--- src/rtl/wb_mem_slave_p.sv ---
// Wishbone classic slave to SRAM-style memory, with byte selects and wait states.
// Optional WB_SLAVE_ERR_EN: out-of-range word addresses get wb_err_o instead of an access.
module wb_mem_slave_p #(
  parameter int DW          = 8,
  parameter int AW          = 12,
  parameter int WAIT_STATES = 2,
  parameter int MEM_WORDS   = 4096
) (
  input  logic            clk,
  input  logic            reset,
  input  logic [AW-1:0]   wb_adr_i,
  input  logic [DW-1:0]   wb_dat_i,
  output logic [DW-1:0]   wb_dat_o,
  input  logic [DW/8-1:0] wb_sel_i,
  input  logic            wb_we_i,
  input  logic            wb_stb_i,
  input  logic            wb_cyc_i,
  output logic            wb_ack_o,
  output logic            wb_err_o,
  output logic            mem_cs,
  output logic            mem_we,
  output logic            mem_oe,
  output logic [DW/8-1:0] mem_be,
  output logic [AW-1:0]   mem_dir,
  output logic [DW-1:0]   mem_indata,
  input  logic [DW-1:0]   mem_outdata
);

  localparam int SW = DW / 8;
  localparam int CW = (WAIT_STATES > 1) ? $clog2(WAIT_STATES) : 1;

  typedef enum logic [1:0] {
    S_IDLE,
    S_ACCESS,
    S_ACK,
    S_ERR
  } state_t;

  state_t          r_state;
  logic [CW-1:0]   r_cnt;
  logic            r_we;
  logic [DW-1:0]   r_dato;
  logic            r_ack;
  logic            r_cs;
  logic            r_mwe;
  logic            r_oe;
  logic [SW-1:0]   r_be;
  logic [AW-1:0]   r_dir;
  logic [DW-1:0]   r_ind;
  logic            w_req;

  assign w_req = wb_cyc_i & wb_stb_i;

`ifdef WB_SLAVE_ERR_EN
  localparam logic [AW:0] LIM = (AW+1)'(MEM_WORDS);
  logic r_err;
  assign wb_err_o = r_err;
`else
  assign wb_err_o = 1'b0;
`endif

  // The memory-side registers double as the latched request.
  always_ff @(posedge clk) begin
    if (!reset) begin
      r_state <= S_IDLE;
      r_cnt   <= '0;
      r_we    <= 1'b0;
      r_dato  <= '0;
      r_ack   <= 1'b0;
      r_cs    <= 1'b0;
      r_mwe   <= 1'b0;
      r_oe    <= 1'b0;
      r_be    <= '0;
      r_dir   <= '0;
      r_ind   <= '0;
`ifdef WB_SLAVE_ERR_EN
      r_err   <= 1'b0;
`endif
    end else begin
      r_ack <= 1'b0;
`ifdef WB_SLAVE_ERR_EN
      r_err <= 1'b0;
`endif
      unique case (r_state)
        S_IDLE: begin
          if (w_req) begin
`ifdef WB_SLAVE_ERR_EN
            if ({1'b0, wb_adr_i} >= LIM) begin
              r_err   <= 1'b1;
              r_state <= S_ERR;
            end else
`endif
            begin
              r_state <= S_ACCESS;
              r_cnt   <= CW'(WAIT_STATES - 1);
              r_cs    <= 1'b1;
              r_dir   <= wb_adr_i;
              r_ind   <= wb_dat_i;
              r_be    <= wb_sel_i;
              r_we    <= wb_we_i;
              r_oe    <= ~wb_we_i;
              r_mwe   <= (WAIT_STATES == 1) && wb_we_i && (|wb_sel_i);
            end
          end
        end
        S_ACCESS: begin
          if (!wb_cyc_i || r_cnt == '0) begin
            if (wb_cyc_i) begin
              r_state <= S_ACK;
              r_ack   <= 1'b1;
              if (!r_we) r_dato <= mem_outdata;
            end else begin
              r_state <= S_IDLE;
            end
            r_cs  <= 1'b0;
            r_mwe <= 1'b0;
            r_oe  <= 1'b0;
            r_be  <= '0;
            r_dir <= '0;
            r_ind <= '0;
          end else begin
            r_cnt <= r_cnt - 1'b1;
            r_mwe <= (r_cnt == CW'(1)) && r_we && (|r_be);
          end
        end
        S_ACK:   r_state <= S_IDLE;
        default: r_state <= S_IDLE;
      endcase
    end
  end

  assign wb_dat_o   = r_dato;
  assign wb_ack_o   = r_ack;
  assign mem_cs     = r_cs;
  assign mem_we     = r_mwe;
  assign mem_oe     = r_oe;
  assign mem_be     = r_be;
  assign mem_dir    = r_dir;
  assign mem_indata = r_ind;

endmodule

--- config.mk ---
export PLATFORM = asap7
export DESIGN_NAME = wb_mem_slave_p
export DESIGN_NICKNAME = d
export VERILOG_FILES = /design/src/rtl/wb_mem_slave_p.sv
export SDC_FILE = /design/constraint.sdc
export NUM_CORES = 1
export LEC_CHECK = 0
export ABC_AREA = 1
export BUFFER_PORTS_ARGS = -buffer_cell BUFx4_ASAP7_75t_R
export CORE_MARGIN = 0.75
export CORE_UTILIZATION = 47
export CORNER = TC
export CTS_CLUSTER_SIZE = 14
export DETAILED_ROUTE_END_ITERATION = 8
export PLACE_DENSITY = 0.75
export SYNTH_ARGS = -nofsm -noshare
export SYNTH_HDL_FRONTEND = slang
export SYNTH_SLANG_ARGS = --single-unit
--- constraint.sdc ---
# times in ps, capacitances in fF
create_clock -name clk -period 230 [get_ports clk]
set_clock_uncertainty 15 [all_clocks]
set_input_delay 11.5 -clock clk [delete_from_list [all_inputs] [get_ports clk]]
set_output_delay 11.5 -clock clk [all_outputs]
set_load 2 [all_outputs]
## Yosys cells after proc, flatten, opt, wreduce, memory -nomap -nowiden

Cells that the tools add are included.

| cells by class | value |
|---|---|
| equal/unequal tests | 4 |
| reductions and logical operators | 13 |
| add/sub/neg operators | 1 |
| bitwise gates (word level) | 4 |
| muxes and demuxes | 23 |

Operator list:

| cell | count |
|---|---|
| 2-to-1 mux 12 bit | 2 |
| case mux 12 bit (2 select lines) | 1 |
| 2-to-1 mux 8 bit | 2 |
| case mux 8 bit (2 select lines) | 1 |
| case mux 1 bit (2 select lines) | 5 |
| AND reduction 3 bit | 3 |
| 2-to-1 mux 1 bit | 8 |
| 2-to-1 mux 2 bit | 3 |
| != test 2 bit, second input constant | 3 |
| AND reduction 2 bit | 3 |
| case mux 2 bit (2 select lines) | 1 |
| AND reduction 4 bit | 1 |
| inverter 1 bit | 3 |
| equality test 2 x 1 -> 1 bit, second input constant | 1 |
| logical AND 1 bit | 2 |
| zero test 2 bit | 1 |
| nonzero test 2 bit | 1 |
| AND 1 bit | 1 |
| zero test 1 bit | 1 |
| logical OR 1 bit | 1 |
| subtractor 1 bit, second input constant | 1 |

| storage, ports and cells | value |
|---|---|
| output and inout port bits | 34 |
| bits of input ports | 34 |
| logic and storage cells | 56 |
| register bits | 37 |

## Depth between registers and ports, before layout

Gate-level depths: netlist of run 1.

| depth | value |
|---|---|
| depth in word-level cells | 4 |
| gate-level depth with buffers | 6 |
| mapped depth without buffers | 5 |

## Worst setup path before layout of run 1

OpenSTA, ideal clock, no wires.

| timing | value |
|---|---|
| kind | reg-to-reg |
| start point | register r_state[1] |
| end point | register r_dir[10], in the netlist mem_dir[10] |
| library setup time | 21.5 ps |
| buffers on the path | 1 |
| cell stages (with the launch flop) | 7 |
| required time | 193.5 ps |
| period minus slack after synthesis | 222.2 ps |
| arrival time | 185.7 ps |
| slack | 7.8 ps |
| cells stage by stage | DFFHQNx1 AND2x2 NAND2x2 INVx3 BUFx4f NAND2x1 AOI21x1 |

| between the ends | value |
|---|---|
| word-level cells in the longest chain between the ends | 3 |
| elaborated cells on any way between the ends | 7 |
| classes of those cells | 3 x eq/ne; 1 x mux; 3 x reduce/logical |

Ends and longest elaborated chain:

| element | RTL line | RTL |
|---|---|---|
| start: declaration | 39 | `state_t r_state;` |
| start signal: assignment | 65 | `r_state <= S_IDLE;` |
| start signal: assignment | 94 | `r_state <= S_ACCESS;` |
| start signal: assignment | 109 | `r_state <= S_ACK;` |
| equality test 2 x 1 -> 1 bit or zero test 2 bit (tied branches) | 84 | `unique case (r_state)` |
| != test 2 bit (no line) or nonzero test 2 bit (tied branches) | -- |  |
| AND reduction 3 bit (no line) | -- |  |
| end signal: assignment | 97 | `r_dir <= wb_adr_i;` |
| end: declaration | 48 | `logic [AW-1:0] r_dir;` |

Parallel ways exist; a longest one is shown, timed or not.
A chain may end at the register's enable or synchronous reset.

## Worst setup path after layout of run 1

| timing | value |
|---|---|
| start point | register r_state[0] |
| end point | register r_ind[4], in the netlist mem_indata[4] |

| between the ends | value |
|---|---|
| word-level cells in the longest chain between the ends | 3 |
| elaborated cells on any way between the ends | 7 |
| classes of those cells | 3 x eq/ne; 1 x mux; 3 x reduce/logical |

Ends and longest elaborated chain:

| element | RTL line | RTL |
|---|---|---|
| equality test 2 x 1 -> 1 bit or zero test 2 bit (tied branches) | 84 |  |
| != test 2 bit (no line) or nonzero test 2 bit (tied branches) | -- |  |
| AND reduction 3 bit (no line) | -- |  |
| end signal: assignment | 98 | `r_ind <= wb_dat_i;` |
| end: declaration | 49 | `logic [DW-1:0] r_ind;` |

Parallel ways exist; a longest one is shown, timed or not.

==> results of run 1 <==
[area by class of cell]
| cell class | count | area [um2] |
|---|---|---|
| clock buffer | 7 | 0.554 |
| fill | 279 | 14.6 |
| sequential | 37 | 10.8 |
| multi-input combinational | 111 | 12.7 |
| timing repair buffer | 139 | 12.4 |
| tap | 54 | 1.57 |
| inverter | 40 | 2.11 |
| tie | 1 | 0.0437 |
[stage by stage]
stage,hold slack (ps),power [mW],instances
floorplan,-0.410,0.261,200
global placement,29.4,0.291,318
detailed placement,29.9,0.291,318
CTS,2.24,0.396,389
global route,0.828,0.406,389
finish,3.09,0.394,389
[worst max-delay path, stage by stage, from the launching register on]
cell                  delay (ps)
DFFHQNx1_ASAP7_75t_R          61
AND2x2_ASAP7_75t_R            26
NAND2x2_ASAP7_75t_R           15
INVx3_ASAP7_75t_R             41
NAND2x1_ASAP7_75t_R           20
AOI21x1_ASAP7_75t_R           14
[how the worst max path moves through the flow]
stage	from	end	slack [ps]
after global placement	r_state[0]$_SDFFE_PN0P_	r_state[0]$_SDFFE_PN0P_	21
after floorplan	r_state[1]$_SDFFE_PN0P_	mem_dir[10]$_SDFFE_PN0P_	8
final	r_state[0]$_SDFFE_PN0P_	mem_indata[4]$_SDFFE_PN0P_	19
after CTS	r_state[1]$_SDFFE_PN0P_	r_state[0]$_SDFFE_PN0P_	19
after detailed placement	r_state[0]$_SDFFE_PN0P_	r_state[0]$_SDFFE_PN0P_	19
after global routing	r_state[0]$_SDFFE_PN0P_	mem_indata[7]$_SDFFE_PN0P_	8
[power groups by stage]
stage                     Clock, mW  Sequential [mW]  Combinational, mW
after floorplan                   0            0.211             0.0500
after global placement            0            0.211             0.0806
after detailed placement          0            0.211             0.0806
after CTS                    0.0947            0.202             0.0987
after global routing         0.0996            0.203              0.103
final                        0.0936            0.202             0.0986
[logic make-up after synthesis]
kind of cell / synth area share [%]
AND/OR/NAND/NOR: 18.0
other: 0.163
flip-flops: 40.3
AO/OA/AOI/OAI: 29.3
buffers and inverters: 12.3
[Yosys cell counts]
cell type             count  area share, %
OAI21x1_ASAP7_75t_R      32             14
NAND3x2_ASAP7_75t_R       1            1.1
INVx2_ASAP7_75t_R        22            4.8
AND2x4_ASAP7_75t_R        1           0.54
AOI211x1_ASAP7_75t_R      1           0.65
TIELOx1_ASAP7_75t_R       1           0.16
OA21x2_ASAP7_75t_R        2           0.76
NAND3x1_ASAP7_75t_R       8            4.8
BUFx6f_ASAP7_75t_R        4            2.2
INVx3_ASAP7_75t_R         1           0.27
BUFx4f_ASAP7_75t_R        2           0.87
AND2x2_ASAP7_75t_R        3           0.98
NOR2x1_ASAP7_75t_R        2           0.65
DFFHQNx1_ASAP7_75t_R     37             40
AND3x1_ASAP7_75t_R        2           0.65
BUFx2_ASAP7_75t_R         4            1.1
NOR2x2_ASAP7_75t_R        1           0.54
INVx1_ASAP7_75t_R        17            2.8
NAND2x1_ASAP7_75t_R      25            8.2
NAND2x2_ASAP7_75t_R       1           0.54
BUFx3_ASAP7_75t_R         1           0.33
AOI21x1_ASAP7_75t_R      32             14
[routing by layer]
layer	share of wire, %	up-vias
M1	-	893
M2	38	1055
M3	48	109
M4	8.4	35
M5	5.0	0
M6	0	0
M7	0	-
[state kept, by name, summed over array words and instances (netlist names)]
register,flops
mem_dir,12
mem_indata,8
wb_dat_o,8
r_state,2
mem_be,1
mem_cs,1
mem_oe,1
mem_we,1
r_cnt,1
r_we,1
wb_ack_o,1
[repair_timing]
item,CTS,global route
hold endpoints to repair,37,0
hold buffers,64,0
resized for setup,0,0
==> metrics.md, run 1 <==
| Metric | Value |
|---|---|
| Endpoint class of the critical path | `register` |
| Mean instance size in the synthesized netlist | `0.134 um2` |
| Cells after synthesis | `200` |
| Count of H-tree levels built during CTS | `2` |
| Average wire length per cell after detail routing | `1.28 um` |
| Detailed placement HPWL | `337 um` |
| Internal cell power | `0.283 mW` |
| Leakage power total | `39.0 nW` |
| Drt drc | `0` |
| Busiest layer in global routing | `M2` |
| Number of storage elements in the synthesis netlist | `37` |
| Worst supply voltage drop on vdd | `2590 uV` |
| Global-route wire length before repair | `878 um` |
| Post-detailed-routing wire length | `498 um` |
| Slew @ Worst Pin | `83.8 ps` |
| Number of slew-limit violations in the final report | `0` |
| Power per standard cell area | `9820 nW/um2` |
| Number of hold violations in the final report | `0` |
| Start point of the worst hold path | `wb_cyc_i` |
| Via density per instance | `5.38` |
| Vias in the first global route | `2,156` |
| Sequential power share | `51.3%` |
| Worst reg-to-reg path cell count | `5` |
| Post CTS Setup Buffer Count | `0` |
| Total Routing Usage GR | `8.43%` |
| Most common library cell in the layout ignoring fill and taps | `BUFx2_ASAP7_75t_R` |
| Total number of yosys warnings | `1` |
| Setup-failing EPs final | `0` |
| Detailed-routing iteration count for the pre-antenna-repair pass | `2` |
| Worst setup slack before clock tree synthesis | `19.2 ps` |
| CTS max path bufs | `2` |
| Critical path class | `reg -> reg` |
| DIE HEIGHT | `9.05 um` |
| Number of inserted diodes | `0` |
| Unique masters post-synth | `22` |
| Switching power summed over all nets | `0.112 mW` |
| Clock edge transition at the registers on the reported setup and hold paths | `33 ps` |
| Worst setup margin | `18.9 ps` |
| Worst Path Required | `252 ps` |
| Root cell of the clock tree | `BUFx2_ASAP7_75t_R` |
| Type of the worst min-delay path | `in -> reg` |
| Die footprint | `81.9 um2` |
| Insertion delay of the later-clocked pin in the worst-skew pair | `51 ps` |
| I/O pin count | `68` |
| Fraction of the core area covered by cells at the end of the flow | `73.4%` |
| GRT Residual Overflow | `0` |
| CTS tree | `done` |
| Pin count of the biggest net entering global routing | `26` |
| Worst Path Max Fanout | `23` |
| GR Util M3 | `16.6%` |
| M4 Wirelength | `42 um` |
| Number of max-cap violations | `0` |
| Net Sw Frac | `28.3%` |
| Count of buffers from port buffering | `66` |
| Detail Route M3 WL | `239 um` |
| Run status | `completed` |
| Clock tree sinks | `37` |
| Cell area after layout | `40.2 um2` |
| Hold Path Depth | `4` |
| RD Place Congestion | `0.501` |
| Post-synthesis cell area | `26.8 um2` |
| Reg-to-reg critical path endpoint | `mem_indata[4]$_SDFFE_PN0P_` |
| Final critical path time including I/O delays and setup | `211 ps` |
| M2 Resource Use GR | `18.3%` |
| Die width | `9.05 um` |
| Proportion of power drawn by combinational gates | `25.0%` |
| Area added between synthesis and finish | `49.9%` |
| Instance area at placement | `34.9 um2` |
| Count of routing violations after the opening detailed-route iteration | `12` |
| Clock share of power | `23.7%` |
| Fraction of final layout cells with drive strength greater than 1 | `53.4%` |
| End point of the most critical hold path | `mem_cs$_SDFFE_PN0P_` |
| Antenna-violating nets left | `0` |
| Highest-count cells in the layout ignoring fill and taps | `70 x BUFx2_ASAP7_75t_R, 66 x BUFx4_ASAP7_75t_R, 37 x DFFHQNx1_ASAP7_75t_R` |
| Arr. time, crit path | `233 ps` |
| Relative slew slack | `73.8%` |
| Number of clock buffers inserted by TritonCTS | `5` |
| Core area | `54.7 um2` |
| Post-synthesis sequential area ratio | `40.3%` |
| RSZ-0062 raised after global routing | `false` |
| Setup TNS | `0 ps` |
| Reg2Reg Setup Slack | `19 ps` |
| Max Fclk | `4740 MHz` |
| M4 track demand over resource in global routing | `3.21%` |
| Part of the cycle the worst path needs | `91.8%` |
| Number of nets at the end of the flow | `369` |
| Site row count | `27` |
| Total routed wire length on the M2 layer | `191 um` |
| Reg2Reg Launch Point | `r_state[0]$_SDFFE_PN0P_` |
| Post-synthesis net count | `234` |
| Via count | `2,092` |
| Effective utilization at floorplan | `48.9%` |
| Worst Setup Start Kind | `register` |
(Power assumes the default switching activity.)
==> run 2, diff against run 1 <==
--- a/config.mk
+++ b/config.mk
@@ -7,11 +7,12 @@
 export LEC_CHECK = 0
 export ABC_AREA = 1
-export BUFFER_PORTS_ARGS = -buffer_cell BUFx4_ASAP7_75t_R
 export CORE_MARGIN = 0.75
-export CORE_UTILIZATION = 47
+export CORE_UTILIZATION = 56
 export CORNER = TC
 export CTS_CLUSTER_SIZE = 14
 export DETAILED_ROUTE_END_ITERATION = 8
-export PLACE_DENSITY = 0.75
+export DONT_BUFFER_PORTS = 1
+export MAX_ROUTING_LAYER = M5
+export PLACE_DENSITY = 0.74
 export SYNTH_ARGS = -nofsm -noshare
 export SYNTH_HDL_FRONTEND = slang
--- a/constraint.sdc
+++ b/constraint.sdc
@@ -4,3 +4,3 @@
 set_input_delay 11.5 -clock clk [delete_from_list [all_inputs] [get_ports clk]]
 set_output_delay 11.5 -clock clk [all_outputs]
-set_load 2 [all_outputs]
+set_load 0.5 [all_outputs]
==> metrics.md, run 2 (synthesis gave the netlist of run 1 again) <==
| Metric | Value |
|---|---|
| Run status | `completed` |
| Setup-failing EPs final | `0 (unchanged)` |
| Via density per instance | `5.67 (+5.4%)` |
| Number of nets at the end of the flow | `365 (-1.1%)` |
| Flip-flop count of the largest register after layout | `12 (unchanged)` |
| Arr. time, crit path | `253 ps (+19 ps)` |
| RD Place Congestion | `0.592 (+18%)` |
| Critical path class | `reg -> reg` |
| Worst Path Required | `261 ps (+9 ps)` |
| Endpoint class of the critical path | `register` |
| Cell area after layout | `38.1 um2 (-5.2%)` |
| Highest-count cells in the layout ignoring fill and taps | `132 x BUFx2_ASAP7_75t_R, 37 x DFFHQNx1_ASAP7_75t_R, 32 x OAI21x1_ASAP7_75t_R, 32 x AOI21x1_ASAP7_75t_R, 25 x NAND2x1_ASAP7_75t_R` |
| Die footprint | `70.8 um2 (-14%)` |
| Detailed placement HPWL | `352 um (+4.4%)` |
| Worst supply voltage drop on vdd | `2950 uV (+14%)` |
| Effective utilization at floorplan | `57.9% (+8.9 points)` |
| Insertion delay of the later-clocked pin in the worst-skew pair | `53 ps (about the same)` |
| Count of routing violations after the opening detailed-route iteration | `23 (+11)` |
| Number of slew-limit violations in the final report | `0 (unchanged)` |
| Average wire length per cell after detail routing | `1.58 um (+23%)` |
| RSZ-0062 raised after global routing | `false` |
| Number of clock buffers inserted by TritonCTS | `5 (unchanged)` |
| Final critical path time including I/O delays and setup | `222 ps (+10.5 ps)` |
| Instance area at placement | `28.0 um2 (-20%)` |
| Reg2Reg Setup Slack | `8 ps (-10 ps)` |
| Clock edge transition at the registers on the reported setup and hold paths | `36 ps (+3 ps)` |
| Pin count of the biggest net entering global routing | `24 (-7.7%)` |
| Die width | `8.42 um (-7.0%)` |
| Via count | `2,165 (+3.5%)` |
| Number of inserted diodes | `0 (unchanged)` |
| Global-route wire length before repair | `907 um (+3.3%)` |
| Post-detailed-routing wire length | `602 um (+21%)` |
| Area added between synthesis and finish | `42.1%` |
| CTS max path bufs | `2 (unchanged)` |
| Detailed-routing iteration count for the pre-antenna-repair pass | `2 (unchanged)` |
| GRT Residual Overflow | `0 (unchanged)` |
| Site row count | `25 (-7.4%)` |
| CTS tree | `done` |
| Count of H-tree levels built during CTS | `2 (unchanged)` |
| Max Fclk | `4510 MHz (-4.7%)` |
| Root cell of the clock tree | `BUFx2_ASAP7_75t_R` |
| Worst Path Max Fanout | `10 (-57%)` |
| Number of max-cap violations | `0 (unchanged)` |
| Overall power consumption | `0.414 mW (+4.9%)` |
| Part of the cycle the worst path needs | `96.3% (+4.6 points)` |
| Power per standard cell area | `10,900 nW/um2 (+11%)` |
| Number of hold violations in the final report | `0 (unchanged)` |
| Fraction of final layout cells with drive strength greater than 1 | `53.0% (-0.42 points)` |
| Type of the worst min-delay path | `in -> reg` |
| Total Routing Usage GR | `13.4% (+5.0 points)` |
| Count of buffers from port buffering | `0 (-100%)` |
| Vias in the first global route | `2,164 (+0.37%)` |
| DIE HEIGHT | `8.42 um (-7.0%)` |
| Layout filler cell count | `215 (-23%)` |
| I/O pin count | `68 (unchanged)` |
| Setup TNS | `0 ps (unchanged)` |
| Antenna-violating nets left | `0 (unchanged)` |
| Relative slew slack | `71.5% (-2.3 points)` |
| Leakage power total | `33.7 nW (-14%)` |
| Clock tree sinks | `37 (unchanged)` |
| Drt drc | `0 (unchanged)` |
| Core area | `46.3 um2 (-15%)` |
| Slew @ Worst Pin | `91.1 ps (+7.29 ps)` |
| Worst Setup Start Kind | `register` |
| Most common library cell in the layout ignoring fill and taps | `BUFx2_ASAP7_75t_R` |
[run 2: critical path, cell delays in order, from the launching register on]
cell and delay, ps:
DFFHQNx1_ASAP7_75t_R 61, BUFx3_ASAP7_75t_R 27, NAND3x2_ASAP7_75t_R 15, INVx3_ASAP7_75t_R 26, NAND3x1_ASAP7_75t_R 13, BUFx2_ASAP7_75t_R 22, AOI21x1_ASAP7_75t_R 11, BUFx2_ASAP7_75t_R 21
[run 2: metal layers]
metal	track usage, %	wire length [um]	vias up	part of all wire, %
M4	3.79	50	46	8.3
M5	4.67	37	0	6.1
M2	18.3	182	1111	30
M6	-	0	0	0
M7	-	0	-	0
M3	23.2	331	122	55
M1	-	-	886	-
[run 2: layout make-up]
type / instances / area, um2 / area share (%)
Timing Repair Buffer: 135 / 10.1 / 26.7
Tap cell: 50 / 1.46 / 3.83
Clock buffer: 8 / 0.846 / 2.22
Tie cell: 1 / 0.0437 / 0.115
Multi-Input combinational cell: 111 / 12.7 / 33.2
Inverter: 40 / 2.13 / 5.59
Sequential cell: 37 / 10.8 / 28.3
[run 2: what timing repair did]
action | CTS | global route
setup buffers | 0 | 0
resized for setup | 0 | 1
endpoints found under the setup margin | 0 | 1
hold endpoints to repair | 37 | 25
hold buffers | 101 | 25
[run 2: report_power, final]
group	internal (mW)	total, mW	leakage [nW]	switching [mW]
logic	0.0399	0.0867	24.4	0.0468
clock network	0.0626	0.125	1.02	0.0621
registers	0.199	0.202	8.20	0.00378
total	0.301	0.414	33.7	0.113
[run 2: through the flow]
step	hold WS, ps	utilization (%)	instances	setup slack, ps
2_1_floorplan	-0.410	-	200	7.78
3_3_place_gp	0.195	60.5	248	22.6
3_5_place_dp	0.374	60.5	248	18.1
4_1_cts	-17.5	78.3	357	4.64
5_1_grt	0.370	82.2	382	1.30
6_report	1.89	82.2	382	8.42
[run 2: path summary, 6_finish.rpt]
| kind | cells past startpoint | startpoint | endpoint |
|---|---|---|---|
| min | 5 | mem_outdata[6] | wb_dat_o[6]$_SDFFE_PN0P_ |
| max | 7 | r_state[1]$_SDFFE_PN0P_ | wb_dat_o[1]$_SDFFE_PN0P_ |
| max reg2reg | 7 | r_state[1]$_SDFFE_PN0P_ | wb_dat_o[1]$_SDFFE_PN0P_ |
| min reg2reg | 3 | mem_indata[0]$_SDFFE_PN0P_ | mem_indata[0]$_SDFFE_PN0P_ |
==> run 3, diff against run 2 <==
Settings changed: CORE_ASPECT_RATIO set to 0.8, CORE_UTILIZATION 56 to 58, CTS_BUF_LIST set to BUFx8_ASAP7_75t_R, PLACE_DENSITY 0.74 to 0.76.
==> metrics.md, run 3 (synthesis gave the netlist of run 1 again) <==
| Metric | Value |
|---|---|
| Resized cells post-CTS | `0 (unchanged)` |
| Post-detailed-routing wire length | `559 um (-7.1%)` |
| Placed Instances | `242 (-2.4%)` |
| Worst Path Required | `250 ps (-11 ps)` |
| Worst setup slack before clock tree synthesis | `11.2 ps (-6.97 ps)` |
| Worst Setup Start Kind | `register` |
| Number of inserted diodes | `0 (unchanged)` |
| Start point of the worst hold path | `wb_stb_i` |
| Worst setup margin | `10.5 ps (+2.09 ps)` |
| Detailed-routing iteration count for the pre-antenna-repair pass | `3 (+1)` |
| Part of the cycle the worst path needs | `95.4% (-0.91 points)` |
| Slew @ Worst Pin | `86.4 ps (-4.72 ps)` |
| Count of H-tree levels built during CTS | `2 (unchanged)` |
| Worst reg-to-reg path cell count | `5 (-2)` |
| Global-route wire length before repair | `939 um (+3.5%)` |
| Number of clock buffers inserted by TritonCTS | `5 (unchanged)` |
| Fraction of the core area covered by cells at the end of the flow | `80.0% (-2.2 points)` |
| End point of the most critical hold path | `mem_cs$_SDFFE_PN0P_` |
| Total routed wire length on the M2 layer | `186 um (+2.2%)` |
| Clock edge transition at the registers on the reported setup and hold paths | `15 ps (-21 ps)` |
| Reg2Reg Launch Point | `r_state[1]$_SDFFE_PN0P_` |
| Reg2Reg Setup Slack | `11 ps (+2 ps)` |
| Layout filler cell count | `187 (-13%)` |
| DIE HEIGHT | `7.58 um (-9.9%)` |
| Most common library cell in the layout ignoring fill and taps | `BUFx2_ASAP7_75t_R` |
| Post CTS Setup Buffer Count | `0 (unchanged)` |
| Largest stage delay, worst path | `60 ps (about the same)` |
| Site row count | `22 (-12%)` |
| CTS max path bufs | `2 (unchanged)` |
| CTS tree | `done` |
| Cell chain of the critical path | `AND2x2 > NAND2x2 > INVx3 > NAND2x1 > AOI21x1` |
| Relative slew slack | `73.0% (+1.5 points)` |
| Core area | `44.9 um2 (-3.0%)` |
| Insertion delay of the later-clocked pin in the worst-skew pair | `47 ps (-6 ps)` |
| Number of slew-limit violations in the final report | `0 (unchanged)` |
| I/O pin count | `68 (unchanged)` |
| Flip-flop count of the largest register after layout | `12 (unchanged)` |
| Antenna-violating nets left | `0 (unchanged)` |
| Effective utilization at floorplan | `59.6% (+1.8 points)` |
| Detail Route M3 WL | `283 um (-15%)` |
| M4 Wirelength | `57 um (+14%)` |
| Setup TNS | `0 ps (unchanged)` |
| Vias in the first global route | `2,141 (-1.1%)` |
| Multi-input gate area in the final layout | `12.7 um2 (unchanged)` |
| Area added between synthesis and finish | `34.2%` |
| Via count | `2,073 (-4.2%)` |
| Hold Slack | `0.587 ps (-1.31 ps)` |
| Root cell of the clock tree | `BUFx8_ASAP7_75t_R` |
| Number of hold violations in the final report | `0 (unchanged)` |
| Setup-failing EPs final | `0 (unchanged)` |
| Die footprint | `68.9 um2 (-2.6%)` |
| Highest-count cells in the layout ignoring fill and taps | `96 x BUFx2_ASAP7_75t_R, 37 x DFFHQNx1_ASAP7_75t_R, 32 x OAI21x1_ASAP7_75t_R, 32 x AOI21x1_ASAP7_75t_R, 25 x NAND2x1_ASAP7_75t_R` |
| Arr. time, crit path | `239 ps (-13 ps)` |
| Hold Path Depth | `4 (-1)` |
| Kind of cell adding the most delay to the critical path | `simple AND/OR/NAND/NOR gates` |
| Average wire length per cell after detail routing | `1.62 um (+2.8%)` |
| Sequential standard cell area | `10.8 um2 (unchanged)` |
| Detailed placement HPWL | `336 um (-4.6%)` |
| Total Routing Usage GR | `14.2% (+0.78 points)` |
| Buffer and inverter count on the worst path | `1 (-3)` |
| RD Place Congestion | `0.523 (-12%)` |
| Count of buffers from port buffering | `0 (unchanged)` |
| Post-route non-filler standard cell count | `345 (-9.7%)` |
| GRT Residual Overflow | `0 (unchanged)` |
| Number of max-cap violations | `0 (unchanged)` |
| Endpoint class of the critical path | `register` |
| Critical path class | `reg -> reg` |
| Max Fclk | `4560 MHz (+0.95%)` |
| Cell area after layout | `35.9 um2 (-5.6%)` |
| Reg-to-reg critical path endpoint | `mem_dir[5]$_SDFFE_PN0P_` |
| Power per standard cell area | `12,100 nW/um2 (+12%)` |
| Quantity of hold-fixing buffers added after cts | `96 (-5.0%)` |
| Drt drc | `0 (unchanged)` |
| Overall power consumption | `0.436 mW (+5.4%)` |
| Worst Path Max Fanout | `23 (+13)` |
| Instance area at placement | `27.8 um2 (-0.62%)` |
| Number of nets at the end of the flow | `335 (-8.2%)` |
| Count of routing violations after the opening detailed-route iteration | `22 (-4.3%)` |
| Type of the worst min-delay path | `in -> reg` |
| Clock tree sinks | `37 (unchanged)` |
| Worst supply voltage drop on vdd | `7070 uV (+140%)` |
| Fraction of final layout cells with drive strength greater than 1 | `47.8% (-5.2 points)` |
| Slowest CP cell | `DFFHQNx1_ASAP7_75t_R` |
| Run status | `completed` |
| Leakage power total | `31.8 nW (-5.5%)` |
| Die width | `9.10 um (+8.1%)` |
| RSZ-0062 raised after global routing | `false` |
| Final critical path time including I/O delays and setup | `219 ps (-2.09 ps)` |
| Pin count of the biggest net entering global routing | `24 (unchanged)` |
| Via density per instance | `6.01 (+6.0%)` |
run 3: changes by cell type in the layout (fill, tap and decap cells not counted), sizes merged:
cell  before  now
BUF      143  111
INV       40   41
run 3: worst max-delay path by stage:
| stage | cells after the start | from | endpoint |
|---|---|---|---|
| after floorplan | 6 | r_state[1]$_SDFFE_PN0P_ | mem_dir[10]$_SDFFE_PN0P_ |
| after global placement | 4 | r_state[1]$_SDFFE_PN0P_ | r_state[0]$_SDFFE_PN0P_ |
| after detailed placement | 4 | r_state[1]$_SDFFE_PN0P_ | r_state[0]$_SDFFE_PN0P_ |
| after CTS | 4 | r_state[1]$_SDFFE_PN0P_ | r_state[0]$_SDFFE_PN0P_ |
| after global routing | 5 | r_state[1]$_SDFFE_PN0P_ | mem_dir[5]$_SDFFE_PN0P_ |
| final | 5 | r_state[1]$_SDFFE_PN0P_ | mem_dir[5]$_SDFFE_PN0P_ |
run 3: power breakdown:
part	switching (mW)	leakage, nW	internal, mW
Combinational	0.0443	22.1	0.0338
Sequential	0.00386	8.20	0.201
Clock	0.0637	1.46	0.0893
Total	0.112	31.8	0.324
run 3: routing by layer:
layer | share of wire [%] | track usage (%)
M2 | 33 | 22.2
M3 | 51 | 22.7
M4 | 10 | 4.27
M5 | 5.5 | 3.83
M6 | 0 | -
M7 | 0 | -
run 3: worst reg2reg max path, stage by stage (launching register included):
cell and delay (ps):
DFFHQNx1_ASAP7_75t_R 60, AND2x2_ASAP7_75t_R 29, NAND2x2_ASAP7_75t_R 16, INVx3_ASAP7_75t_R 42, NAND2x1_ASAP7_75t_R 29, AOI21x1_ASAP7_75t_R 16
run 3: cell type report:
type	instances	share of cell area [%]
inverters	40	5.88
clock inverters	1	0.122
flip-flops and latches	37	30.0
clock buffers	6	2.92
multi-input cells	111	35.2
repair buffers	105	22.2
tie cells	1	0.122
well taps	44	3.57
